This design was run with modified .lib files in place of the original ASAP7 PDK's. Gate delays, capacitances and power were changed (see the excerpt below), so these are not the results of the original ASAP7. The PDK's .lef, .gds and wire RC files are unchanged.

`src/rtl/vga_debug_scanner.sv`:
```
// -----------------------------------------------------------------------------
// vga_debug_scanner
//
// Sweeps NUM_CH debug channels of DATA_W bits and renders each as upper-case
// hex text into the VGA text buffer, one character per clock. Each channel
// occupies NIB = DATA_W/4 digits followed by one space. Channels are laid out
// CH_PER_ROW per text row with a column pitch of FIELD_W characters.
//
// A sweep takes a coherent snapshot of all channels (and their valid bits) as
// it leaves SNAP, so input changes during the write phase never tear a frame.
// With freeze held, the previous snapshot is reused. Invalid channels render
// as dashes. CONTINUOUS=1 re-runs sweeps back to back; CONTINUOUS=0 runs one
// sweep per start pulse (pulses while busy are dropped).
//
// Ports
//   clk        : system clock (display write-port domain)
//   rst        : asynchronous reset, active low
//   ch_data    : flattened channel values, channel i at [i*DATA_W +: DATA_W]
//   ch_valid   : per-channel valid, 0 renders the channel as dashes
//   start      : one-shot sweep request (CONTINUOUS=0 only)
//   freeze     : 1 = reuse the previous snapshot at the next SNAP
//   wen        : text-buffer write enable
//   w_addr     : text-buffer address
//   w_data     : ASCII character
//   busy       : high from SNAP through the last write of a sweep
//   frame_done : one-cycle pulse once a sweep has completed
// -----------------------------------------------------------------------------
module vga_debug_scanner #(
   parameter int NUM_CH     = 16,
   parameter int DATA_W     = 32,
   parameter int ADDR_W     = 12,
   parameter int COLS       = 80,
   parameter int CH_PER_ROW = 4,
   parameter int FIELD_W    = 10,
   parameter int BASE_ADDR  = 0,
   parameter int CONTINUOUS = 1
) (
   input  logic                     clk,
   input  logic                     rst,
   input  logic [NUM_CH*DATA_W-1:0] ch_data,
   input  logic [NUM_CH-1:0]        ch_valid,
   input  logic                     start,
   input  logic                     freeze,
   output logic                     wen,
   output logic [ADDR_W-1:0]        w_addr,
   output logic [7:0]               w_data,
   output logic                     busy,
   output logic                     frame_done
);

   localparam int NIB   = DATA_W / 4;
   localparam int CH_W  = (NUM_CH > 1) ? $clog2(NUM_CH) : 1;
   localparam int NIB_W = $clog2(NIB + 1);

   if (DATA_W % 4 != 0) begin : g_bad_data_w
      $error("vga_debug_scanner: DATA_W must be a multiple of 4");
   end
   if (FIELD_W < NIB + 1) begin : g_bad_field_w
      $error("vga_debug_scanner: FIELD_W must be at least DATA_W/4 + 1");
   end
   if (NUM_CH < 1) begin : g_bad_num_ch
      $error("vga_debug_scanner: NUM_CH must be at least 1");
   end

   typedef enum logic [1:0] {
      S_IDLE  = 2'd0,
      S_SNAP  = 2'd1,
      S_WRITE = 2'd2,
      S_DONE  = 2'd3
   } state_t;

   // ASCII for one hex digit: '0'..'9' then 'A'..'F'
   function automatic logic [7:0] hex_char(input logic [3:0] nib);
      return (nib < 4'd10) ? (8'h30 + {4'h0, nib}) : (8'h37 + {4'h0, nib});
   endfunction

   // Text-buffer address of a channel/digit; wraps silently at ADDR_W bits
   function automatic logic [ADDR_W-1:0] char_addr(input logic [CH_W-1:0]  ch,
                                                   input logic [NIB_W-1:0] nib);
      return ADDR_W'(32'(BASE_ADDR)
                     + (32'(ch) / 32'(CH_PER_ROW)) * 32'(COLS)
                     + (32'(ch) % 32'(CH_PER_ROW)) * 32'(FIELD_W)
                     + 32'(nib));
   endfunction

   state_t                    state_q;
   logic                      start_q;
   logic [CH_W-1:0]           ch_idx_q;
   logic [CH_W-1:0]           ch_idx_d;
   logic [NIB_W-1:0]          nib_idx_q;
   logic [NIB_W-1:0]          nib_idx_d;
   logic [NUM_CH*DATA_W-1:0]  snap_q;
   logic [NUM_CH-1:0]         snap_vld_q;
   logic                      wen_q;
   logic [ADDR_W-1:0]         w_addr_q;
   logic [7:0]                w_data_q;
   logic                      busy_q;
   logic                      frame_done_q;

   logic                      last_char;
   logic                      use_live;
   logic [NUM_CH*DATA_W-1:0]  src_data;
   logic [NUM_CH-1:0]         src_valid;
   logic [DATA_W-1:0]         src_word;
   logic [3:0]                src_nib;
   logic [ADDR_W-1:0]         w_addr_d;
   logic [7:0]                w_data_d;

   // The separator of the final channel is the last character of a sweep
   assign last_char = (ch_idx_q == CH_W'(NUM_CH - 1)) && (nib_idx_q == NIB_W'(NIB));

   // Index of the character to be presented after the coming edge.
   // Digit NIB of each channel is the separator slot.
   always_comb begin
      ch_idx_d  = ch_idx_q;
      nib_idx_d = nib_idx_q;
      if ((state_q != S_WRITE) || last_char) begin
         ch_idx_d  = '0;
         nib_idx_d = '0;
      end else if (nib_idx_q == NIB_W'(NIB)) begin
         ch_idx_d  = ch_idx_q + CH_W'(1);
         nib_idx_d = '0;
      end else begin
         nib_idx_d = nib_idx_q + NIB_W'(1);
      end
   end

   // The first character leaves SNAP on the same edge that loads the snapshot,
   // so it is rendered straight from the live inputs unless frozen.
   assign use_live  = (state_q == S_SNAP) && !freeze;
   assign src_data  = use_live ? ch_data  : snap_q;
   assign src_valid = use_live ? ch_valid : snap_vld_q;
   assign src_word  = src_data[32'(ch_idx_d) * DATA_W +: DATA_W];

   // MSB nibble first; the shift overflows to zero on the separator slot,
   // whose value is not used.
   assign src_nib = 4'(src_word >> ((32'(NIB - 1) - 32'(nib_idx_d)) * 32'd4));

   assign w_data_d = (nib_idx_d == NIB_W'(NIB)) ? 8'h20 :
                     (src_valid[ch_idx_d] ? hex_char(src_nib) : 8'h2D);
   assign w_addr_d = char_addr(ch_idx_d, nib_idx_d);

   always_ff @(posedge clk or negedge rst) begin
      if (!rst) begin
         state_q      <= S_IDLE;
         start_q      <= 1'b0;
         ch_idx_q     <= '0;
         nib_idx_q    <= '0;
         snap_q       <= '0;
         snap_vld_q   <= '0;
         wen_q        <= 1'b0;
         w_addr_q     <= '0;
         w_data_q     <= '0;
         busy_q       <= 1'b0;
         frame_done_q <= 1'b0;
      end else begin
         frame_done_q <= 1'b0;
         // Requests are only latched while idle, so pulses during a sweep are lost
         start_q      <= start && (state_q == S_IDLE) && (CONTINUOUS == 0);

         case (state_q)
            S_IDLE: begin
               if ((CONTINUOUS != 0) || start_q) begin
                  state_q <= S_SNAP;
                  busy_q  <= 1'b1;
               end
            end

            S_SNAP: begin
               if (!freeze) begin
                  snap_q     <= ch_data;
                  snap_vld_q <= ch_valid;
               end
               ch_idx_q  <= ch_idx_d;
               nib_idx_q <= nib_idx_d;
               wen_q     <= 1'b1;
               w_addr_q  <= w_addr_d;
               w_data_q  <= w_data_d;
               state_q   <= S_WRITE;
            end

            S_WRITE: begin
               if (last_char) begin
                  wen_q   <= 1'b0;
                  busy_q  <= 1'b0;
                  state_q <= S_DONE;
               end else begin
                  ch_idx_q  <= ch_idx_d;
                  nib_idx_q <= nib_idx_d;
                  w_addr_q  <= w_addr_d;
                  w_data_q  <= w_data_d;
               end
            end

            S_DONE: begin
               ch_idx_q     <= '0;
               nib_idx_q    <= '0;
               frame_done_q <= 1'b1;
               state_q      <= S_IDLE;
            end

            default: begin
               state_q <= S_IDLE;
            end
         endcase
      end
   end

   assign wen        = wen_q;
   assign w_addr     = w_addr_q;
   assign w_data     = w_data_q;
   assign busy       = busy_q;
   assign frame_done = frame_done_q;

endmodule

```
`config.mk`:
```
export PLATFORM = asap7
export DESIGN_NAME = vga_debug_scanner
export DESIGN_NICKNAME = d
export VERILOG_FILES = /design/src/rtl/vga_debug_scanner.sv
export SDC_FILE = /design/constraint.sdc
export NUM_CORES = 1
export LEC_CHECK = 0
export ABC_AREA = 1
export BC_NLDM_LIB_FILES = /design/modified/asap7sc7p5t_AO_RVT_FF_nldm_211120.lib /design/modified/asap7sc7p5t_INVBUF_RVT_FF_nldm_220122.lib /design/modified/asap7sc7p5t_OA_RVT_FF_nldm_211120.lib /design/modified/asap7sc7p5t_SIMPLE_RVT_FF_nldm_211120.lib /design/modified/asap7sc7p5t_SEQ_RVT_FF_nldm_220123.lib
export BUFFER_PORTS_ARGS = -buffer_cell BUFx4_ASAP7_75t_R
export CORE_ASPECT_RATIO = 0.5
export CORE_UTILIZATION = 30
export CORNER = BC
export CTS_CLUSTER_SIZE = 25
export DETAILED_ROUTE_END_ITERATION = 10
export SLEW_MARGIN = 20
export SYNTH_ARGS = -nofsm -noshare
export SYNTH_HDL_FRONTEND = slang
export SYNTH_SLANG_ARGS = --single-unit
```
`constraint.sdc`:
```
# times in ps, capacitances in fF
create_clock -name clk -period 260 [get_ports clk]
set_input_delay 26 -clock clk [delete_from_list [all_inputs] [get_ports clk]]
set_output_delay 26 -clock clk [all_outputs]
set_load 1 [all_outputs]
```
`asap7_excerpts/config.mk`:
```
# From asap7/config.mk (excerpt)
# The design's config.mk overrides what is set with ?=.
export DONT_USE_CELLS          = *x1p*_ASAP7* *xp*_ASAP7*
export DONT_USE_CELLS          += SDF* ICG*
export MIN_ROUTING_LAYER       ?= M2
export MIN_CLK_ROUTING_LAYER   ?= M4
export MAX_ROUTING_LAYER       ?= M7
```
`asap7_excerpts/tech.lef`:
```
# From asap7/lef/asap7_tech_1x_201209.lef (excerpt)
LAYER M1
  TYPE ROUTING ;
  DIRECTION VERTICAL ;
  PITCH 0.036 ;
  WIDTH 0.018 ;
END M1
LAYER M2
  TYPE ROUTING ;
  DIRECTION HORIZONTAL ;
  WIDTH 0.018 ;
  PITCH 0.045 0.036 ;
END M2
LAYER M3
  TYPE ROUTING ;
  DIRECTION VERTICAL ;
  PITCH 0.036 ;
  WIDTH 0.018 ;
END M3
LAYER M4
  TYPE ROUTING ;
  DIRECTION HORIZONTAL ;
  PITCH 0.048 ;
  WIDTH 0.024 ;
END M4
LAYER M5
  TYPE ROUTING ;
  DIRECTION VERTICAL ;
  PITCH 0.048 ;
  WIDTH 0.024 ;
END M5
LAYER M6
  TYPE ROUTING ;
  DIRECTION HORIZONTAL ;
  PITCH 0.064 ;
  WIDTH 0.032 ;
END M6
LAYER M7
  TYPE ROUTING ;
  DIRECTION VERTICAL ;
  PITCH 0.064 ;
  WIDTH 0.032 ;
  TYPE ROUTING ;
  DIRECTION VERTICAL ;
END M7
# From asap7/lef/asap7sc7p5t_28_R_1x_220121a.lef (excerpt)
SITE asap7sc7p5t
  CLASS CORE ;
  SIZE 0.054 BY 0.270 ;
END asap7sc7p5t
```
`asap7_excerpts/setRC.tcl`:
```
# From asap7/setRC.tcl (excerpt)
# Resistance in kohm and capacitance in fF, per um of wire. Final timing uses extracted values instead.
set_layer_rc -layer M2 -resistance 4.62311E-02 -capacitance 1.84542E-01
set_layer_rc -layer M3 -resistance 3.63251E-02 -capacitance 1.53955E-01
set_layer_rc -layer M4 -resistance 2.03083E-02 -capacitance 1.89434E-01
set_layer_rc -layer M5 -resistance 1.93005E-02 -capacitance 1.71593E-01
set_layer_rc -layer M6 -resistance 1.18619E-02 -capacitance 1.76146E-01
set_layer_rc -layer M7 -resistance 1.25311E-02 -capacitance 1.47030E-01
set_wire_rc -signal -resistance 3.23151E-02 -capacitance 1.73323E-01
set_wire_rc -clock -resistance 5.13971E-02 -capacitance 1.44549E-01
```
`asap7_excerpts/modified/cells.lib`:
```
/* Modified .lib (not the original ASAP7 values) */
/* Excerpt of the modified library that the flow read. It holds, for a selection of cell families,
   the type with the most instances after synthesis (run 1). It also covers part of the worst setup
   path after synthesis (run 1). Some of that path's arcs have their delay table, with only the
   index points near the path's slews and loads. Further tables are examples, with their first few
   index points only. Units and nominal conditions, the same in each file, are given once. Other
   cells, attributes and tables are omitted. */
/* /design/modified/asap7sc7p5t_AO_RVT_FF_nldm_211120.lib (modified) */
library (asap7sc7p5t_AO_RVT_FF_nldm_211120) {
  delay_model : table_lookup;
  capacitive_load_unit (1,ff);
  leakage_power_unit : "1pW";
  time_unit : "1ps";
  voltage_unit : "1V";
  input_threshold_pct_fall : 50;
  input_threshold_pct_rise : 50;
  nom_voltage : 0.77;
  output_threshold_pct_fall : 50;
  output_threshold_pct_rise : 50;
  slew_lower_threshold_pct_fall : 10;
  slew_lower_threshold_pct_rise : 10;
  slew_upper_threshold_pct_fall : 90;
  slew_upper_threshold_pct_rise : 90;
  lu_table_template (delay_template_7x7_x1) {
    variable_1 : input_net_transition;
    variable_2 : total_output_net_capacitance;
  }
  cell (AO21x1_ASAP7_75t_R) {
    area : 0.08748;
    leakage_power () {
      value : 77.9143;
    }
    pin (Y) {
      direction : output;
      function : "(A1 * A2) + (B)";
      timing () {
        related_pin : "A1";
        timing_sense : positive_unate;
        timing_type : combinational;
        cell_rise (delay_template_7x7_x1) {
          index_1 ("5, 10, 20");
          index_2 ("0.72, 1.44, 2.88");
          values ( \
            "11.4441, 13.5553, 17.3368", \
            "12.259, 14.3736, 18.1501", \
            "13.6081, 15.7615, 19.5781" \
          );
        }
      }
    }
    pin (A1) {
      direction : input;
      capacitance : 0.626208;
    }
    pin (A2) {
      direction : input;
      capacitance : 0.640515;
    }
    pin (B) {
      direction : input;
      capacitance : 0.640808;
    }
  }
}
/* /design/modified/asap7sc7p5t_INVBUF_RVT_FF_nldm_220122.lib (modified) */
library (asap7sc7p5t_INVBUF_RVT_FF_nldm_211120) {
  lu_table_template (delay_template_7x7_x1) {
    variable_1 : input_net_transition;
    variable_2 : total_output_net_capacitance;
  }
  cell (BUFx2_ASAP7_75t_R) {
    area : 0.0729;
    leakage_power () {
      value : 146.994;
    }
    pin (Y) {
      direction : output;
      function : "A";
    }
    pin (A) {
      direction : input;
      capacitance : 0.605894;
    }
  }
  cell (BUFx3_ASAP7_75t_R) {
    area : 0.08748;
    pin (Y) {
      direction : output;
      function : "A";
      timing () {
        related_pin : "A";
        timing_sense : positive_unate;
        timing_type : combinational;
        cell_fall (delay_template_7x7_x1) {
          index_1 ("5, 10");
          index_2 ("5.76, 11.52, 23.04");
          values ( \
            "10.5613, 13.6319, 19.4406", \
            "11.5907, 14.6624, 20.4799" \
          );
        }
      }
    }
    pin (A) {
      direction : input;
      capacitance : 0.728189;
    }
  }
  cell (INVx1_ASAP7_75t_R) {
    area : 0.04374;
    leakage_power () {
      value : 35.8778;
    }
    pin (Y) {
      direction : output;
      function : "!A";
    }
    pin (A) {
      direction : input;
      capacitance : 0.834134;
    }
  }
  cell (INVx2_ASAP7_75t_R) {
    area : 0.05832;
    pin (Y) {
      direction : output;
      function : "!A";
      timing () {
        related_pin : "A";
        timing_sense : negative_unate;
        timing_type : combinational;
        cell_rise (delay_template_7x7_x1) {
          index_1 ("5, 10, 20");
          index_2 ("1.44, 2.88");
          values ( \
            "3.08143, 4.30613", \
            "3.95479, 5.37344", \
            "5.20314, 7.09563" \
          );
        }
      }
    }
    pin (A) {
      direction : input;
      capacitance : 1.61095;
    }
  }
}
/* /design/modified/asap7sc7p5t_OA_RVT_FF_nldm_211120.lib (modified) */
library (asap7sc7p5t_OA_RVT_FF_nldm_211120) {
  lu_table_template (delay_template_7x7_x1) {
    variable_1 : input_net_transition;
    variable_2 : total_output_net_capacitance;
  }
  power_lut_template (power_template_7x7_x1) {
    variable_1 : input_transition_time;
    variable_2 : total_output_net_capacitance;
  }
  cell (OA21x2_ASAP7_75t_R) {
    area : 0.10206;
    leakage_power () {
      value : 134.968;
    }
    pin (Y) {
      direction : output;
      function : "(A1 * B) + (A2 * B)";
      internal_power () {
        related_pin : "B";
        when : "(!A1 * A2)";
        rise_power (power_template_7x7_x1) {
          index_1 ("5, 10, 20");
          index_2 ("1.44, 2.88");
          values ( \
            "0.240999, 0.252152", \
            "0.23445, 0.244863", \
            "0.229171, 0.236623" \
          );
        }
      }
    }
    pin (A1) {
      direction : input;
      capacitance : 0.772946;
    }
    pin (A2) {
      direction : input;
      capacitance : 0.810612;
    }
    pin (B) {
      direction : input;
      capacitance : 0.795401;
    }
  }
  cell (OAI21x1_ASAP7_75t_R) {
    area : 0.11664;
    pin (Y) {
      direction : output;
      function : "(!A1 * !A2) + (!B)";
      timing () {
        related_pin : "A2";
        timing_sense : negative_unate;
        timing_type : combinational;
        cell_rise (delay_template_7x7_x1) {
          index_1 ("5, 10, 20");
          index_2 ("0.72, 1.44, 2.88, 5.76, 11.52");
          values ( \
            "5.10707, 6.36527, 8.84005, 13.7524, 23.5354", \
            "5.89395, 7.17, 9.65577, 14.5752, 24.3725", \
            "7.11694, 8.57453, 11.2619, 16.2055, 26.0029" \
          );
        }
      }
    }
    pin (A1) {
      direction : input;
      capacitance : 1.54901;
    }
    pin (A2) {
      direction : input;
      capacitance : 1.34865;
    }
    pin (B) {
      direction : input;
      capacitance : 1.72361;
    }
  }
}
/* /design/modified/asap7sc7p5t_SIMPLE_RVT_FF_nldm_211120.lib (modified) */
library (asap7sc7p5t_SIMPLE_RVT_FF_nldm_250407) {
  lu_table_template (delay_template_7x7) {
    variable_1 : input_net_transition;
    variable_2 : total_output_net_capacitance;
  }
  power_lut_template (power_template_7x7) {
    variable_1 : input_transition_time;
    variable_2 : total_output_net_capacitance;
  }
  cell (AND3x1_ASAP7_75t_R) {
    area : 0.08748;
    cell_leakage_power : 102.527;
    leakage_power () {
      value : 102.527;
    }
    pin (Y) {
      direction : output;
      function : "(A * B * C)";
      timing () {
        related_pin : "B";
        timing_sense : positive_unate;
        timing_type : combinational;
        cell_rise (delay_template_7x7) {
          index_1 ("5, 10, 20");
          index_2 ("0.72, 1.44, 2.88");
          values ( \
            "11.0699, 12.7888, 15.7251", \
            "11.6943, 13.4083, 16.3475", \
            "12.9223, 14.6459, 17.591" \
          );
        }
      }
    }
    pin (A) {
      direction : input;
      capacitance : 0.601056;
    }
    pin (B) {
      direction : input;
      capacitance : 0.563451;
    }
    pin (C) {
      direction : input;
      capacitance : 0.593784;
    }
  }
  cell (FAx1_ASAP7_75t_R) {
    area : 0.20412;
    cell_leakage_power : 285.043;
    leakage_power () {
      value : 285.043;
    }
    pin (CON) {
      direction : output;
      function : "(!A * !B) + (!A * !CI) + (!B * !CI)";
      timing () {
        related_pin : "A";
        timing_sense : negative_unate;
        timing_type : combinational;
        cell_rise (delay_template_7x7) {
          index_1 ("5, 10, 20");
          index_2 ("0.72, 1.44");
          values ( \
            "10.3941, 13.1912", \
            "11.3963, 14.2028", \
            "13.2296, 16.0359" \
          );
        }
      }
    }
    pin (SN) {
      direction : output;
      function : "(A * B * !CI) + (A * !B * CI) + (!A * B * CI) + (!A * !B * !CI)";
    }
    pin (A) {
      direction : input;
      capacitance : 2.24761;
    }
    pin (B) {
      direction : input;
      capacitance : 2.46618;
    }
    pin (CI) {
      direction : input;
      capacitance : 1.81642;
    }
  }
  cell (NAND2x1_ASAP7_75t_R) {
    area : 0.08748;
    cell_leakage_power : 70.1019;
    leakage_power () {
      value : 70.1019;
    }
    pin (Y) {
      direction : output;
      function : "(!A) + (!B)";
      internal_power () {
        related_pin : "B";
        rise_power (power_template_7x7) {
          index_1 ("5, 10");
          index_2 ("0.72, 1.44");
          values ( \
            "0.372948, 0.407753", \
            "0.340151, 0.370348" \
          );
        }
      }
    }
    pin (A) {
      direction : input;
      capacitance : 1.12214;
    }
    pin (B) {
      direction : input;
      capacitance : 1.12377;
    }
  }
  cell (NAND2x2_ASAP7_75t_R) {
    area : 0.1458;
    pin (Y) {
      direction : output;
      function : "(!A) + (!B)";
      timing () {
        related_pin : "A";
        timing_sense : negative_unate;
        timing_type : combinational;
        cell_rise (delay_template_7x7) {
          index_1 ("10, 20");
          index_2 ("5.76, 11.52, 23.04");
          values ( \
            "9.95794, 14.9785, 24.9295", \
            "12.1985, 17.2348, 27.205" \
          );
        }
      }
    }
    pin (A) {
      direction : input;
      capacitance : 2.18305;
    }
    pin (B) {
      direction : input;
      capacitance : 2.31063;
    }
  }
  cell (NOR2x1_ASAP7_75t_R) {
    area : 0.08748;
    cell_leakage_power : 47.2491;
    leakage_power () {
      value : 47.2491;
    }
    pin (Y) {
      direction : output;
      function : "(!A * !B)";
    }
    pin (A) {
      direction : input;
      capacitance : 1.15481;
    }
    pin (B) {
      direction : input;
      capacitance : 1.17044;
    }
  }
  cell (NOR2x2_ASAP7_75t_R) {
    area : 0.1458;
    pin (Y) {
      direction : output;
      function : "(!A * !B)";
      timing () {
        related_pin : "B";
        timing_sense : negative_unate;
        timing_type : combinational;
        cell_fall (delay_template_7x7) {
          index_1 ("10, 20");
          index_2 ("1.44, 2.88, 5.76, 11.52");
          values ( \
            "4.97287, 6.33884, 8.77114, 13.4861", \
            "6.16514, 7.97157, 10.8653, 15.6485" \
          );
        }
      }
    }
    pin (A) {
      direction : input;
      capacitance : 2.23481;
    }
    pin (B) {
      direction : input;
      capacitance : 2.36017;
    }
  }
  cell (OR2x2_ASAP7_75t_R) {
    area : 0.08748;
    pin (Y) {
      direction : output;
      function : "(A) + (B)";
      timing () {
        related_pin : "B";
        timing_sense : positive_unate;
        timing_type : combinational;
        cell_rise (delay_template_7x7) {
          index_1 ("20, 40, 80");
          index_2 ("2.88, 5.76, 11.52");
          values ( \
            "12.9038, 15.5583, 20.5428", \
            "15.4172, 18.1144, 23.1451", \
            "18.7457, 21.4886, 26.5057" \
          );
        }
      }
    }
    pin (A) {
      direction : input;
      capacitance : 0.763578;
    }
    pin (B) {
      direction : input;
      capacitance : 0.760816;
    }
  }
  cell (OR4x1_ASAP7_75t_R) {
    area : 0.10206;
    cell_leakage_power : 77.8507;
    leakage_power () {
      value : 77.8507;
    }
    pin (Y) {
      direction : output;
      function : "(A) + (B) + (C) + (D)";
    }
    pin (A) {
      direction : input;
      capacitance : 0.873717;
    }
    pin (B) {
      direction : input;
      capacitance : 0.816148;
    }
    pin (C) {
      direction : input;
      capacitance : 0.814404;
    }
    pin (D) {
      direction : input;
      capacitance : 0.838489;
    }
  }
  cell (TIEHIx1_ASAP7_75t_R) {
    area : 0.04374;
    cell_leakage_power : 1.48754;
    leakage_power () {
      value : 1.48754;
    }
    pin (H) {
      direction : output;
      function : "1";
    }
  }
  cell (XOR2x2_ASAP7_75t_R) {
    area : 0.16038;
    cell_leakage_power : 182.955;
    leakage_power () {
      value : 182.955;
    }
    pin (Y) {
      direction : output;
      function : "(A * !B) + (!A * B)";
      timing () {
        related_pin : "A";
        timing_sense : non_unate;
        timing_type : combinational;
        cell_rise (delay_template_7x7) {
          index_1 ("5, 10, 20");
          index_2 ("1.44, 2.88, 5.76");
          values ( \
            "19.7156, 21.9221, 25.6782", \
            "20.9679, 23.178, 26.9333", \
            "23.1459, 25.3578, 29.1156" \
          );
        }
      }
    }
    pin (A) {
      direction : input;
      capacitance : 0.886285;
    }
    pin (B) {
      direction : input;
      capacitance : 0.962749;
    }
  }
}
/* /design/modified/asap7sc7p5t_SEQ_RVT_FF_nldm_220123.lib (modified) */
library (asap7sc7p5t_SEQ_RVT_FF_nldm_220123) {
  lu_table_template (delay_template_7x7) {
    variable_1 : input_net_transition;
    variable_2 : total_output_net_capacitance;
  }
  power_lut_template (passive_power_template_7x1) {
    variable_1 : input_transition_time;
  }
  cell (DFFASRHQNx1_ASAP7_75t_R) {
    area : 0.37908;
    leakage_power () {
      value : 236.432;
    }
    pin (QN) {
      direction : output;
      function : "IQN";
      timing () {
        related_pin : "CLK";
        timing_sense : non_unate;
        timing_type : rising_edge;
        cell_fall (delay_template_7x7) {
          index_1 ("5, 10");
          index_2 ("5.76, 11.52, 23.04");
          values ( \
            "40.0368, 51.0672, 70.7575", \
            "41.1267, 52.1567, 71.83" \
          );
        }
      }
    }
    pin (CLK) {
      direction : input;
      capacitance : 0.593719;
      internal_power () {
        when : "(!D * !RESETN * !SETN * !QN)";
        rise_power (passive_power_template_7x1) {
          index_1 ("5, 10");
          values ( \
            "0.337845, 0.332957" \
          );
        }
      }
    }
    pin (D) {
      direction : input;
      capacitance : 0.735646;
    }
    pin (RESETN) {
      direction : input;
      capacitance : 0.947433;
    }
    pin (SETN) {
      direction : input;
      capacitance : 1.37406;
    }
    ff (IQN,IQNN) {
      clear : "!SETN";
      clocked_on : "CLK";
      next_state : "!D";
      preset : "!RESETN";
    }
  }
}
```
(results with the modified .lib)
* Word-level counts from Yosys, hierarchy flattened
Index checks and enable logic that the tools add are counted.
** Word-level totals
- Input bits :: 532
- Output and inout port bits :: 23
- Flip-flop bits (word level) :: 561
- Logic and storage cells :: 71
** Operators by class
- Equal/unequal tests :: 9
- Mux-type cells :: 25
- Multiply operators :: 2
- Add/sub/neg operators :: 7
- Order comparisons :: 2
- Reductions and logical operators :: 13
- Bitwise logic cells :: 1
- Shift operators :: 2
** Operator list (number)
- 512-bit two-way mux :: 1
- 512-bit by 10-bit indexed part select with 32-bit output :: 1
- 32-bit by 32-bit right shift with 4-bit output :: 1
- 4-bit two-way mux :: 6
- 12-bit case mux with 2 select lines :: 1
- 4-bit case mux with 3 select lines :: 2
- 7-bit two-way mux :: 3
- 16-bit two-way mux :: 1
- 8-bit case mux with 2 select lines :: 1
- 6-bit by 4-bit adder with 7-bit output, first input constant :: 2
- 4-bit == test, second input constant :: 3
- 12-bit two-way mux :: 1
- 10-bit by 4-bit adder with 11-bit output :: 1
- 9-bit by 6-bit adder with 10-bit output :: 1
- 2-bit by 3-bit multiplier with 5-bit output, second input constant :: 2
- 2-bit AND reduction :: 5
- 4-bit by 1-bit adder with 4-bit output, second input constant :: 2
- 8-bit two-way mux :: 1
- 2-bit case mux with 4 select lines :: 1
- 2-bit != test, second input constant :: 3
- 4-bit by 5-bit less-than comparator with 1-bit output, second input constant :: 1
- 3-bit by 4-bit subtractor with 5-bit output, first input constant :: 1
- 1-bit binary-select mux with 4-bit select :: 1
- 2-bit == test, second input constant :: 2
- other kinds (12) :: 17

* Depth between registers and ports, before layout
Gate-level depths: netlist (run 1).
- Depth after elaboration :: 12
- Mapped depth :: 22
- Mapped depth without buffers :: 20

* Worst setup path before layout (run 1)
OpenSTA, ideal clock, no wires.
- Path kind :: reg2reg
- Start :: register state_q[0]
- End :: register w_data_q[5] (netlist: w_data[5])
- Required time :: 249.8 ps
- Path slack :: 26.6 ps
- Cell stages (with the launch flop) :: 20
- Path buffers :: 2
- Arrival time :: 223.2 ps
- Library setup time :: 10.2 ps
- Period minus slack after synthesis :: 233.4 ps
- Path through :: DFFASRHQNx1 > INVx3 > NOR2x2 > NAND2x1 > NAND2x2 > NAND2x2 > INVx3 > BUFx3 > BUFx3 > OAI21x1 > AND3x1 > OAI21x1 > OAI21x1 > NOR2x1 > OAI21x1 > NOR2x1 > OAI21x1 > OR2x2 > OAI21x1 > INVx2
** Between the ends
- Word-level cells in the longest chain between the ends :: 11
- Elaborated cells between the ends (all ways) :: 26
- Those cells by class :: 3 x add/sub; 1 x order compare; 5 x eq/ne; 2 x shift; 11 x mux; 4 x reduce/logical
** RTL lines
- start, declared :: RTL line 86 : state_t state_q;
- start signal, assigned :: RTL line 145 : state_q <= S_IDLE;
- start signal, assigned :: RTL line 164 : state_q <= S_SNAP;
- start signal, assigned :: RTL line 179 : state_q <= S_WRITE;
- 2-bit by 1-bit == test with 1-bit output or 2-bit != test (tied branches) :: RTL line 130, 161, 117
- 1-bit logical AND or 1-bit logical OR (tied branches) :: RTL line 130, 117
- 512-bit two-way mux or 4-bit two-way mux (tied branches) :: RTL line 131, 117
- 512-bit by 10-bit indexed part select with 32-bit output or 3-bit by 4-bit subtractor with 5-bit output (tied branches) :: RTL line 133, 137
- 32-bit by 32-bit right shift with 4-bit output :: RTL line 137 : assign src_nib = 4'(src_word >> ((32'(NIB - 1) - 32'(nib_idx_d)) * 32'd4));
- 6-bit by 4-bit adder with 7-bit output or 4-bit less-than comparator (tied branches) :: RTL line 74 : return (nib < 4'd10) ? (8'h30 + {4'h0, nib}) : (8'h37 + {4'h0, nib});
- 7-bit two-way mux :: RTL line 74
- 7-bit two-way mux :: RTL line 140 : (src_valid[ch_idx_d] ? hex_char(src_nib) : 8'h2D);
- 7-bit two-way mux :: RTL line 139 : assign w_data_d = (nib_idx_d == NIB_W'(NIB)) ? 8'h20 :
- 8-bit two-way mux :: RTL line 183 : if (last_char) begin
- 8-bit case mux with 2 select lines :: RTL line 161 : case (state_q)
- end signal, assigned :: RTL line 178 : w_data_q <= w_data_d;
- end signal, assigned :: RTL line 191 : w_data_q <= w_data_d;
- end, declared :: RTL line 96 : logic [7:0] w_data_q;
Several ways; a longest one is shown, not always the timed one. The select of a mux whose other input is x is not followed.
A chain may end at the register's enable or synchronous reset.

* Worst setup path after layout (run 1)
- Start :: register nib_idx_q[2]
- End :: register w_data_q[5] (netlist: w_data[5])
** Between the ends
- Word-level cells in the longest chain between the ends :: 12
- Elaborated cells between the ends (all ways) :: 24
- Those cells by class :: 4 x add/sub; 1 x order compare; 3 x eq/ne; 2 x shift; 11 x mux; 3 x reduce/logical
** RTL lines
- start, declared :: RTL line 90 : logic [NIB_W-1:0] nib_idx_q;
- start signal, assigned :: RTL line 175 : nib_idx_q <= nib_idx_d;
- start signal, assigned :: RTL line 189 : nib_idx_q <= nib_idx_d;
- 4-bit == test :: RTL line 110, 120
- 1-bit logical AND :: RTL line 110 : assign last_char = (ch_idx_q == CH_W'(NUM_CH - 1)) && (nib_idx_q == NIB_W'(NIB));
- 1-bit logical OR :: RTL line 117 : if ((state_q != S_WRITE) || last_char) begin
- 4-bit two-way mux :: RTL line 117
- 512-bit by 10-bit indexed part select with 32-bit output or 3-bit by 4-bit subtractor with 5-bit output (tied branches) :: RTL line 133, 137
- 32-bit by 32-bit right shift with 4-bit output :: RTL line 137
- 6-bit by 4-bit adder with 7-bit output or 4-bit less-than comparator (tied branches) :: RTL line 74
- 7-bit two-way mux :: RTL line 74
- 7-bit two-way mux :: RTL line 140
- 7-bit two-way mux :: RTL line 139
- 8-bit two-way mux :: RTL line 183
- 8-bit case mux with 2 select lines :: RTL line 161
Several ways; a longest one is shown, not always the timed one. The select of a mux whose other input is x is not followed.

* Cells and area after synthesis (run 1), for the excerpt's cell types
** Cells by type
- NAND2x1 :: number 672, area of all instances 58.787 um2
- DFFASRHQNx1 :: number 557, area of all instances 211.148 um2
- OA21x2 :: number 408, area of all instances 41.640 um2
- NOR2x1 :: number 369, area of all instances 32.280 um2
- OAI21x1 :: number 362, area of all instances 42.224 um2
- INVx1 :: number 288, area of all instances 12.597 um2
- AO21x1 :: number 151, area of all instances 13.209 um2
- BUFx2 :: number 115, area of all instances 8.384 um2
- BUFx3 :: number 101, area of all instances 8.835 um2
- AND3x1 :: number 72, area of all instances 6.299 um2
- OR4x1 :: number 30, area of all instances 3.062 um2
- OR2x2 :: number 14, area of all instances 1.225 um2
- NAND2x2 :: number 7, area of all instances 1.021 um2
- NOR2x2 :: number 6, area of all instances 0.875 um2
- XOR2x2 :: number 3, area of all instances 0.481 um2
- INVx2 :: number 3, area of all instances 0.175 um2
- FAx1 :: number 2, area of all instances 0.408 um2
- TIEHIx1 :: number 1, area of all instances 0.044 um2
- types not in the excerpt (21) :: number 166, area of all instances 20.339 um2
- total :: number 3327, area of all instances 463.032 um2

* Cell delays on the worst setup path before layout (run 1)
OpenSTA, ideal clock, no wires.
** Launch
- Path kind :: reg2reg
- Clock arrival at the launching flip-flop :: 0.0 ps
** Arcs
- DFFASRHQNx1 :: pins CLK -> QN, edge in and out rise -> fall, slew at the input 0.0 ps, load 6.44 fF, cell delay 40.3 ps
- INVx3 :: pins A -> Y, edge in and out fall -> rise, slew at the input 30.9 ps, load 7.13 fF, cell delay 10.7 ps
- NOR2x2 :: pins B -> Y, edge in and out rise -> fall, slew at the input 13.5 ps, load 5.37 fF, cell delay 9.1 ps
- NAND2x1 :: pins A -> Y, edge in and out fall -> rise, slew at the input 12.6 ps, load 2.31 fF, cell delay 9.5 ps
- NAND2x2 :: pins B -> Y, edge in and out rise -> fall, slew at the input 12.8 ps, load 10.98 fF, cell delay 11.3 ps
- NAND2x2 :: pins A -> Y, edge in and out fall -> rise, slew at the input 18.5 ps, load 7.55 fF, cell delay 13.4 ps
- INVx3 :: pins A -> Y, edge in and out rise -> fall, slew at the input 18.9 ps, load 6.84 fF, cell delay 7.7 ps
- BUFx3 :: pins A -> Y, edge in and out fall -> fall, slew at the input 9.8 ps, load 7.31 fF, cell delay 12.4 ps
- BUFx3 :: pins A -> Y, edge in and out fall -> fall, slew at the input 9.8 ps, load 16.21 fF, cell delay 17.0 ps
- OAI21x1 :: pins B -> Y, edge in and out fall -> rise, slew at the input 18.9 ps, load 0.56 fF, cell delay 4.7 ps
- AND3x1 :: pins B -> Y, edge in and out rise -> rise, slew at the input 6.2 ps, load 1.35 fF, cell delay 12.7 ps
- OAI21x1 :: pins A2 -> Y, edge in and out rise -> fall, slew at the input 8.5 ps, load 1.35 fF, cell delay 5.4 ps
- OAI21x1 :: pins A2 -> Y, edge in and out fall -> rise, slew at the input 10.5 ps, load 1.12 fF, cell delay 6.7 ps
- NOR2x1 :: pins A -> Y, edge in and out rise -> fall, slew at the input 8.7 ps, load 1.35 fF, cell delay 6.7 ps
- OAI21x1 :: pins A2 -> Y, edge in and out fall -> rise, slew at the input 7.9 ps, load 1.17 fF, cell delay 6.4 ps
- NOR2x1 :: pins B -> Y, edge in and out rise -> fall, slew at the input 8.9 ps, load 3.20 fF, cell delay 9.0 ps
- OAI21x1 :: pins A2 -> Y, edge in and out fall -> rise, slew at the input 13.9 ps, load 6.42 fF, cell delay 16.3 ps
- OR2x2 :: pins B -> Y, edge in and out rise -> rise, slew at the input 28.6 ps, load 3.45 fF, cell delay 14.5 ps
- OAI21x1 :: pins B -> Y, edge in and out rise -> fall, slew at the input 8.9 ps, load 1.61 fF, cell delay 6.3 ps
- INVx2 :: pins A -> Y, edge in and out fall -> rise, slew at the input 9.6 ps, load 0.74 fF, cell delay 3.2 ps
** At the end point
- Arrival time :: 223.2 ps
- Required time :: 249.8 ps
- Path slack :: 26.6 ps

(results with the modified .lib)
==> results.yml, run 1 <==
status:
  outcome: "complete, but fails checks"
  violations: "negative setup slack"
worst_setup_path:
  crit_arrival_ps: 299
  slowest_delay_ps: 35
  crit_chain: "BUFx3, NAND2x2, OAI21x1, BUFx3, NAND2x2, NOR2x2, BUFx3, OA21x2, NAND2x1, NAND2x1, OAI21x1, OAI21x1, OAI21x1, NOR2x1, NOR2x1, NOR2x1, OAI21x1, OR2x2, OAI21x1, INVx2"
  worstSetupEndpointType: "flop"
  startpoint: "nib_idx_q[2]"
  crit_top_cell: "OAI21x1"
  path_buf_inv: 4
  cp_slowest_cell: "DFFASRHQNx1"
  worstSetupPathType: "flop to flop"
  r2r_setup_slack_ps: -4
  worstPathMaxFanout: 21
  r2r-end: "w_data[5]"
  rr_worst_depth: 20
  path_delay_family: "simple AND/OR/NAND/NOR gates"
  timing.rr.start: "nib_idx_q[2]"
  cp.required_ps: 295
  startpoint_type: "flop"
power:
  p_int_mw: 5.50
  switching_share_pct: 28.4
  p_seq_share_pct: 39.5
  p_comb_share_pct: 22.0
  p_total_mw: 7.68
  powerDensity_nw_per_um2: 11900
  leakage_nw: 528
  clkPwrFrac_pct: 38.6
  ir_drop_v: 0.00867
  p_sw_mw: 2.18
sta:
  fmax_mhz: 3780
  hold_viol_final: 0
  setup_viol: 3
  skew_ps: 8.75
  tightest_slew_ps: 174
  fin_crit_sh_pct: 102
  tns_ps: -8.08
  relSlewSlack_pct: 45.5
  drv_slew: 0
  grt_setup_unrepaired: "true"
  worst_slack_ps: -4.25
  fin_crit_ps: 264
yosys:
  synth_top_area_share_pct: 45.6
  seq_area_frac_synth_pct: 45.6
  synthTopCellsByArea: "DFFASRHQNx1 46%, NAND2x1 13%, OAI21x1 9.1%, OA21x2 9.0%, NOR2x1 7.0%"
  synth.most_common_cell: "NAND2x1"
  syn_area_um2: 463
  synth_ff_type: "DFFASRHQNx1"
  netlist_instances: 3327
  yosysWarnings: 1
  ys_top_cells_by_count: "672 x NAND2x1, 557 x DFFASRHQNx1, 408 x OA21x2"
  syn_area_per_cell_um2: 0.139
  yosys.area.top_type: "DFFASRHQNx1"
  yosysUniqueCellTypes: 39
  ys_ff_latch: 557
  postSynth.asyncResetShare_pct: 100
clocking:
  insertion_delay_ps: 52
  cts_max_path_buffers: 3
  cts_tree: "built"
  clk_pin_slew_ps: 16
  cts_sinks: 557
  clock-root-buffer: "BUFx16f"
  cts_max_level: 1
  cts_buffers: 28
finish:
  syn_to_final_growth_pct: 39.9
  fin_nets: 5951
  multi_input_area_um2: 219
  antenna_cells: 0
  register_area_um2: 211
  fillCellCount: 7201
  final_layout_size_suffix_gt1_share_pct: 42.8
detailed_routing:
  drt-pass1-iter-count: 5
  drt_iter0_drc: 608
  drc: 0
  dr_wl_m3_um: 7770
  routedWlPerCell_um: 2.55
  m2_length_um: 5040
  vias: 39200
  routed_wl_um: 14700
  wl_m4_um: 1040
  vias_per_cell: 6.82
  ant_nets: 0
die:
  coreArea_um2: 1530
  start_util_pct: 30.3
  die_area_um2: 1710
  io_pins: 555
  rows: 102
  die_y_um: 29.8
  die_x_um: 57.6
global_routing:
  grt_pass1_vias: 36600
  track_usage_pct: 9.89
  grt_pass1_wl_um: 21100
  grt_max_degree: 83
  grt-ovfl-total: 0
worst_hold_path:
  hold_depth: 5
  hold_path.class: "primary input to flop"
  hold_start: "ch_data[67]"
  whs_endpoint: "snap_q[67]"
placed_design:
  gp_congestion: 0.589
  io_buffers: 549
  dpl.hpwl_um: 10800
run:
  max-cap-violations: 0
final cells by class:
| cell class | instances | share of cell area (%) |
|---|---|---|
| Tap cell | 308 | 1.39 |
| Timing Repair Buffer | 1744 | 24.3 |
| Clock buffer | 37 | 2.00 |
| Sequential cell | 557 | 32.6 |
| Clock inverter | 13 | 0.185 |
| Multi-Input combinational cell | 2231 | 33.8 |
| Tie cell | 561 | 3.79 |
| Inverter | 294 | 2.02 |
layer usage:
layer | up-vias | track usage (%) | share of wire [%]
M7 | - | 0 | 0
M6 | 0 | 0 | 0
M5 | 0 | 3.11 | 5.5
M4 | 638 | 1.22 | 7.1
M3 | 2285 | 22.3 | 53
M2 | 22000 | 21.2 | 34
M1 | 14300 | - | -
flip-flops by register name, summed over array words and instances, names as in the netlist:
| name | cells |
|---|---|
| busy | 1 |
| ch_idx_q | 4 |
| frame_done | 1 |
| nib_idx_q | 4 |
| snap_q | 512 |
| snap_vld_q | 16 |
| state_q | 2 |
| w_addr | 9 |
| w_data | 7 |
| wen | 1 |
worst max-delay path by stage:
stage / depth (start not counted) / slack [ps] / endpoint
CTS: 19 / 0.7 / w_data[1]
floorplan: 19 / 27 / w_data[5]
finish: 20 / -4 / w_data[5]
global placement: 19 / -3 / w_data[1]
detailed placement: 19 / -2 / w_data[1]
global route: 20 / -10 / w_data[5]
cell usage in the layout (no fill, tap or decap), drive strengths merged:
master,synthesis,layout
MAJ,1,1
OAI21,362,362
AO21,173,173
TIEHI,1,557
OR3,4,4
NOR3,3,3
OR4,30,30
AOI21,5,5
NAND3,31,31
OR2,14,14
TIELO,1,4
AO22,1,1
AND2,39,39
DFFASRHQN,557,557
BUF,243,1781
OAI22,9,9
OA211,11,11
FA,2,2
OA221,4,4
CKINVDC,0,1
NAND2,679,679
INV,294,306
AO32,1,1
OA31,1,1
OA21,408,408
AND3,72,72
NOR2,375,375
AOI211,2,2
XNOR2,1,1
XOR2,3,3
power groups by stage:
stage	Combinational (mW)	Sequential (mW)	Clock, mW
after floorplan	0.826	3.08	0
after global placement	1.34	3.08	0
after detailed placement	1.35	3.09	0
after CTS	1.67	3.04	2.99
after global routing	1.75	3.03	3.08
final	1.69	3.03	2.96
worst reg2reg max path, delay by kind of cell, from the launching register on:
| kind | cells | stage delay (ps) |
|---|---|---|
| AOI/OAI and AO/OA | 7 | 83 |
| buffers and inverters | 4 | 45 |
| DFF | 1 | 35 |
| and+or+nand+nor | 9 | 88 |
stage by stage:
stage	cell area, um^2	setup WS (ps)	utilization, %	std cells	hold WS, ps
after floorplan	487	26.6	-	3886	14.0
after global placement	557	-3.18	36.4	4714	27.6
after detailed placement	557	-1.89	36.4	4714	27.8
after CTS	637	0.659	41.7	5664	0.00894
after global routing	648	-9.87	42.4	5745	-0.191
final	648	-4.25	42.4	5745	1.16
cell families after synthesis:
logic type | count (synthesis) | synth area share (%)
AND/OR/NAND/NOR | 1247 | 24.4
buffers and inverters | 537 | 7.25
flip-flops | 557 | 45.6
XOR/XNOR | 4 | 0.142
AO/OA/AOI/OAI | 977 | 22.5
other | 2 | 0.0189
adder cells (fa/ha/maj) | 3 | 0.117
timing repair:
action / CTS / global route
endpoints found under the setup margin: 3 / 7
setup buffers: 2 / 58
gates resized for setup: 0 / 50
hold buffers: 898 / 16
endpoints found under the hold margin: 522 / 16
cloned: 0 / 7
pin swaps: 0 / 42
(Power assumes the default switching activity.)
==> inputs of run 2 (changes only) <==
--- a/config.mk
+++ b/config.mk
@@ -9,5 +9,6 @@
 export BC_NLDM_LIB_FILES = /design/modified/asap7sc7p5t_AO_RVT_FF_nldm_211120.lib /design/modified/asap7sc7p5t_INVBUF_RVT_FF_nldm_220122.lib /design/modified/asap7sc7p5t_OA_RVT_FF_nldm_211120.lib /design/modified/asap7sc7p5t_SIMPLE_RVT_FF_nldm_211120.lib /design/modified/asap7sc7p5t_SEQ_RVT_FF_nldm_220123.lib
 export BUFFER_PORTS_ARGS = -buffer_cell BUFx4_ASAP7_75t_R
-export CORE_ASPECT_RATIO = 0.5
+export CORE_ASPECT_RATIO = 1.4
+export CORE_MARGIN = 1
 export CORE_UTILIZATION = 30
 export CORNER = BC
==> constraint.sdc (replaced) <==
# times in ps, capacitances in fF
create_clock -name clk -period 260 [get_ports clk]
set_input_delay 39 -clock clk [delete_from_list [all_inputs] [get_ports clk]]
set_output_delay 39 -clock clk [all_outputs]
set_load 1 [all_outputs]
(results with the modified .lib)
==> results.yml, run 2 (same netlist as run 1, synthesis figures left out) <==
status:
  outcome: "finished clean"
finish:
  largest-register: "snap_q"
  layout_commonest_cell: "NAND2x1"
  stdcell_area_um2: 641
  syn_to_final_growth_pct: 38.5
  final_layout_size_suffix_gt1_share_pct: 40.9
  multi_input_area_um2: 219
  final_cell_mix: "668 x NAND2x1, 647 x BUFx2, 557 x DFFASRHQNx1, 557 x TIEHIx1, 550 x BUFx4"
  fin_nets: 5774
  antenna_cells: 0
  largest_reg_flops: 512
  register_area_um2: 211
  fillCellCount: 7450
sta:
  setup_viol: 0
  relSlewSlack_pct: 45.2
  skew_ps: 13.9
  fmax_mhz: 3920
  whs_ps: 7.40
  hold_viol_final: 0
  grt_setup_unrepaired: "true"
  worst_slack_ps: 4.98
  drv_slew: 0
  tns_ps: 0
  tightest_slew_ps: 175
  fin_crit_sh_pct: 98.1
  fin_crit_ps: 255
die:
  rows: 171
  coreArea_um2: 1530
  die_area_um2: 1710
  start_util_pct: 30.2
  die_y_um: 48.5
  die_x_um: 35.2
  io_pins: 555
detailed_routing:
  vias: 37200
  ant_nets: 0
  routedWlPerCell_um: 2.53
  routed_wl_um: 14400
  vias_per_cell: 6.54
  drt-pass1-iter-count: 4
  drt_iter0_drc: 668
  drc: 0
worst_setup_path:
  cp.required_ps: 295
  worstSetupEndpointType: "flop"
  slowest_delay_ps: 35
  cp_slowest_cell: "DFFASRHQNx1"
  crit_top_cell: "OAI21x1"
  crit_chain: "BUFx3, NOR2x2, NAND2x2, BUFx6f, BUFx6f, NAND2x1, OA21x2, OA21x2, AND2x2, OAI21x1, NOR2x1, OAI21x1, NAND3x1, NOR2x1, NOR2x2, BUFx3, XNOR2x1, OAI21x1, OAI21x1"
  worstSetupPathType: "flop to flop"
  crit_arrival_ps: 290
  startpoint_type: "flop"
  worstPathMaxFanout: 26
global_routing:
  grt_max_degree: 57
  grt-ovfl-total: 0
  grt_pass1_wl_um: 20800
  track_usage_pct: 9.91
  grt_pass1_vias: 33700
clocking:
  clock-root-buffer: "BUFx16f"
  cts_max_level: 1
  cts_tree: "built"
  cts_sinks: 557
  cts_max_path_buffers: 3
  clk_pin_slew_ps: 11
  cts_buffers: 30
  insertion_delay_ps: 57
run:
  max-cap-violations: 0
placed_design:
  dpl.hpwl_um: 11100
  io_buffers: 549
  gp_congestion: 0.567
  dpl_cell_area_um2: 570
  place_ws_ps: -3.32
power:
  ir_drop_v: 0.00683
  powerDensity_nw_per_um2: 12000
  leakage_nw: 529
  p_total_mw: 7.73
worst_hold_path:
  hold_path.class: "primary input to flop"
==> run 2: worst paths after layout <==
kind	start	endpoint	slack [ps]	depth (start not counted)
setup reg to reg	state_q[0]	w_data[1]	5	19
hold reg to reg	w_data[4]	w_data[4]	28	1
setup / recovery	state_q[0]	w_data[1]	5	19
min in group asynchronous	rst	snap_q[420]	12	3
max in group asynchronous	rst	snap_q[395]	137	4
hold / removal	ch_data[237]	snap_q[237]	7	2
==> run 2: timing repair <==
item / CTS / global route
gates cloned: 0 / 2
resized for setup: 0 / 55
hold buffers: 636 / 5
setup buffers: 6 / 49
setup endpoints to repair: 5 / 7
endpoints found under the hold margin: 462 / 5
pin swaps: 3 / 46
==> run 2: cell type report <==
cell class                      count  area share (%)
Tap cell                          428            1.95
Clock buffer                       41            2.20
Sequential cell                   557            32.9
Inverter                          294            2.03
Clock inverter                     13           0.227
Tie cell                          561            3.83
Timing Repair Buffer             1565            22.7
Multi-Input combinational cell   2231            34.1
==> run 2: critical path, delay by kind of cell (launching register included) <==
| kind | cells | cell delay (ps) |
|---|---|---|
| xor gates and xnor gates | 1 | 14 |
| and+or+nand+nor | 8 | 70 |
| AOI/OAI and AO/OA | 6 | 47 |
| buffers and inverters | 4 | 49 |
| DFF | 1 | 35 |
==> run 2: per-stage QoR <==
step                      util, %  cells
final                        41.9   5690
after detailed placement     37.3   4938
after CTS                    41.3   5634
after global routing         41.9   5690
after global placement       37.3   4938
after floorplan                 -   3886
==> run 2: layer usage <==
metal	track usage (%)	wire [um]
M6	0	0
M4	2.06	1270
M2	24.2	5710
M5	1.88	402
M7	0	0
M3	20.3	7000
==> run 2: where the power goes <==
part | switching [mW] | internal (mW) | total (mW) | leakage [nW]
Combinational | 0.708 | 0.873 | 1.58 | 420
Clock | 1.34 | 1.77 | 3.11 | 25.1
Sequential | 0.0981 | 2.94 | 3.03 | 83.9
Total | 2.15 | 5.58 | 7.73 | 529
==> inputs of run 3 (changes only) <==
- clock period: 260 -> 330 ps (I/O delays scaled with it)
(results with the modified .lib)
==> results.yml, run 3 (same netlist as run 1, synthesis figures left out) <==
worst_setup_path:
  rr_worst_depth: 18
  slowest_delay_ps: 46
  path_delay_family: "simple AND/OR/NAND/NOR gates"
  worstPathMaxFanout: 18
  cp.required_ps: 365
  worstSetupEndpointType: "flop"
  startpoint: "state_q[1]"
  r2r-end: "w_data[5]"
  r2r_setup_slack_ps: 17
  crit_end: "w_data[5]"
  crit_arrival_ps: 348
  worstSetupPathType: "flop to flop"
  worst-path-stages: 18
  cp_slowest_cell: "DFFASRHQNx1"
  startpoint_type: "flop"
  crit_chain: "NAND2x2, NOR2x2, BUFx6f, BUFx3, NAND2x1, OA21x2, AND2x2, OAI22x1, OAI21x1, NOR2x1, OAI21x1, NOR2x1, NOR2x1, NOR2x1, OAI21x1, OR2x2, OAI21x1, INVx2"
  path_buf_inv: 3
  timing.rr.start: "state_q[1]"
clocking:
  cts_hold_buf: 4
  cts_buffers: 30
  cts_resized: 0
  cts_tree: "built"
  cts_max_level: 1
  cts_sinks: 557
  clk_pin_slew_ps: 13
  cts_setup_buffers: 0
  cts_max_path_buffers: 3
  insertion_delay_ps: 52
  clock-root-buffer: "BUFx16f"
detailed_routing:
  routedWlPerCell_um: 2.87
  drc: 0
  dr_wl_m3_um: 6660
  drt_iter0_drc: 553
  routed_wl_um: 14000
  m2_length_um: 5530
  drt-pass1-iter-count: 4
  wl_m4_um: 1350
  vias_per_cell: 6.92
  ant_nets: 0
  vias: 33600
sta:
  drv_slew: 0
  relSlewSlack_pct: 41.2
  skew_ps: 10.5
  setup_viol: 0
  tns_ps: 0
  grt_setup_unrepaired: "false"
  fin_crit_sh_pct: 94.9
  tightest_slew_ps: 188
  hold_viol_final: 0
  fmax_mhz: 3190
  fin_crit_ps: 313
placed_design:
  io_buffers: 549
  gp_congestion: 0.568
  dpl.hpwl_um: 10600
status:
  outcome: "finished clean"
global_routing:
  grt_pass1_wl_um: 19800
  grtUsagem3_pct: 19.2
  grt_max_degree: 141
  use_m4_pct: 2.55
  m2_usage_pct: 23.3
  track_usage_pct: 9.60
  grt-ovfl-total: 0
  grt_pass1_vias: 29800
  busiest_layer: "M2"
die:
  rows: 171
  io_pins: 555
  die_y_um: 48.5
  die_area_um2: 1710
  die_x_um: 35.2
  start_util_pct: 30.2
  coreArea_um2: 1530
finish:
  multi_input_area_um2: 218
  fillCellCount: 7542
  largest-register: "snap_q"
  fin_util_pct: 37.3
  final_layout_size_suffix_gt1_share_pct: 29.6
  layout_commonest_cell: "NAND2x1"
  antenna_cells: 0
  final_cell_mix: "672 x NAND2x1, 557 x DFFASRHQNx1, 557 x TIEHIx1, 548 x BUFx4, 408 x OA21x2"
  register_area_um2: 211
  fin_nets: 4939
  largest_reg_flops: 512
  syn_to_final_growth_pct: 23.3
power:
  leakage_nw: 415
  powerDensity_nw_per_um2: 10300
  ir_drop_v: 0.00560
worst_hold_path:
  hold_path.class: "primary input to flop"
  hold_start: "ch_data[455]"
run:
  max-cap-violations: 0
-- run 3: layer usage --
| metal | vias up | part of all wire, % |
|---|---|---|
| M1 | 12200 | - |
| M4 | 281 | 9.7 |
| M6 | 0 | 0 |
| M5 | 0 | 3.0 |
| M2 | 19200 | 40 |
| M7 | - | 0 |
| M3 | 1889 | 48 |
-- run 3: layout make-up --
class,count,area share (%)
multi-input combinational,2231,38.2
sequential,557,37.0
timing repair buffer,730,13.3
tie,561,4.30
clock buffer,38,2.42
inverter,294,2.27
tap,428,2.19
clock inverter,17,0.301
-- run 3: where the power goes --
group	total (mW)	internal [mW]	leakage, nW	switching [mW]
logic	1.05	0.546	306	0.506
registers	2.39	2.31	83.9	0.0776
clock network	2.44	1.38	25.0	1.07
-- run 3: worst min-delay path by stage --
| stage | to | depth (start not counted) |
|---|---|---|
| 3_3_place_gp | w_data[4] | 1 |
| 4_1_cts | snap_q[341] | 2 |
| 5_1_grt | snap_q[231] | 2 |
| 2_1_floorplan | w_data[6] | 1 |
| 6_report | snap_q[455] | 3 |
| 3_5_place_dp | w_data[4] | 1 |
-- run 3: through the flow --
stage,hold WS (ps),worst slack [ps],cells,power (mW),area [um^2]
3_3_place_gp,28.0,35.8,4796,3.48,555
2_1_floorplan,26.7,87.1,3886,3.08,487
5_1_grt,3.29,4.85,4856,6.04,571
3_5_place_dp,28.2,33.1,4796,3.48,555
4_1_cts,0.100,34.4,4855,5.92,571
6_report,11.1,16.9,4856,5.89,571
-- run 3: worst min-delay path, stage by stage --
cell	delay (ps)
BUFx4	10
OAI21x1	7
INVx1	3
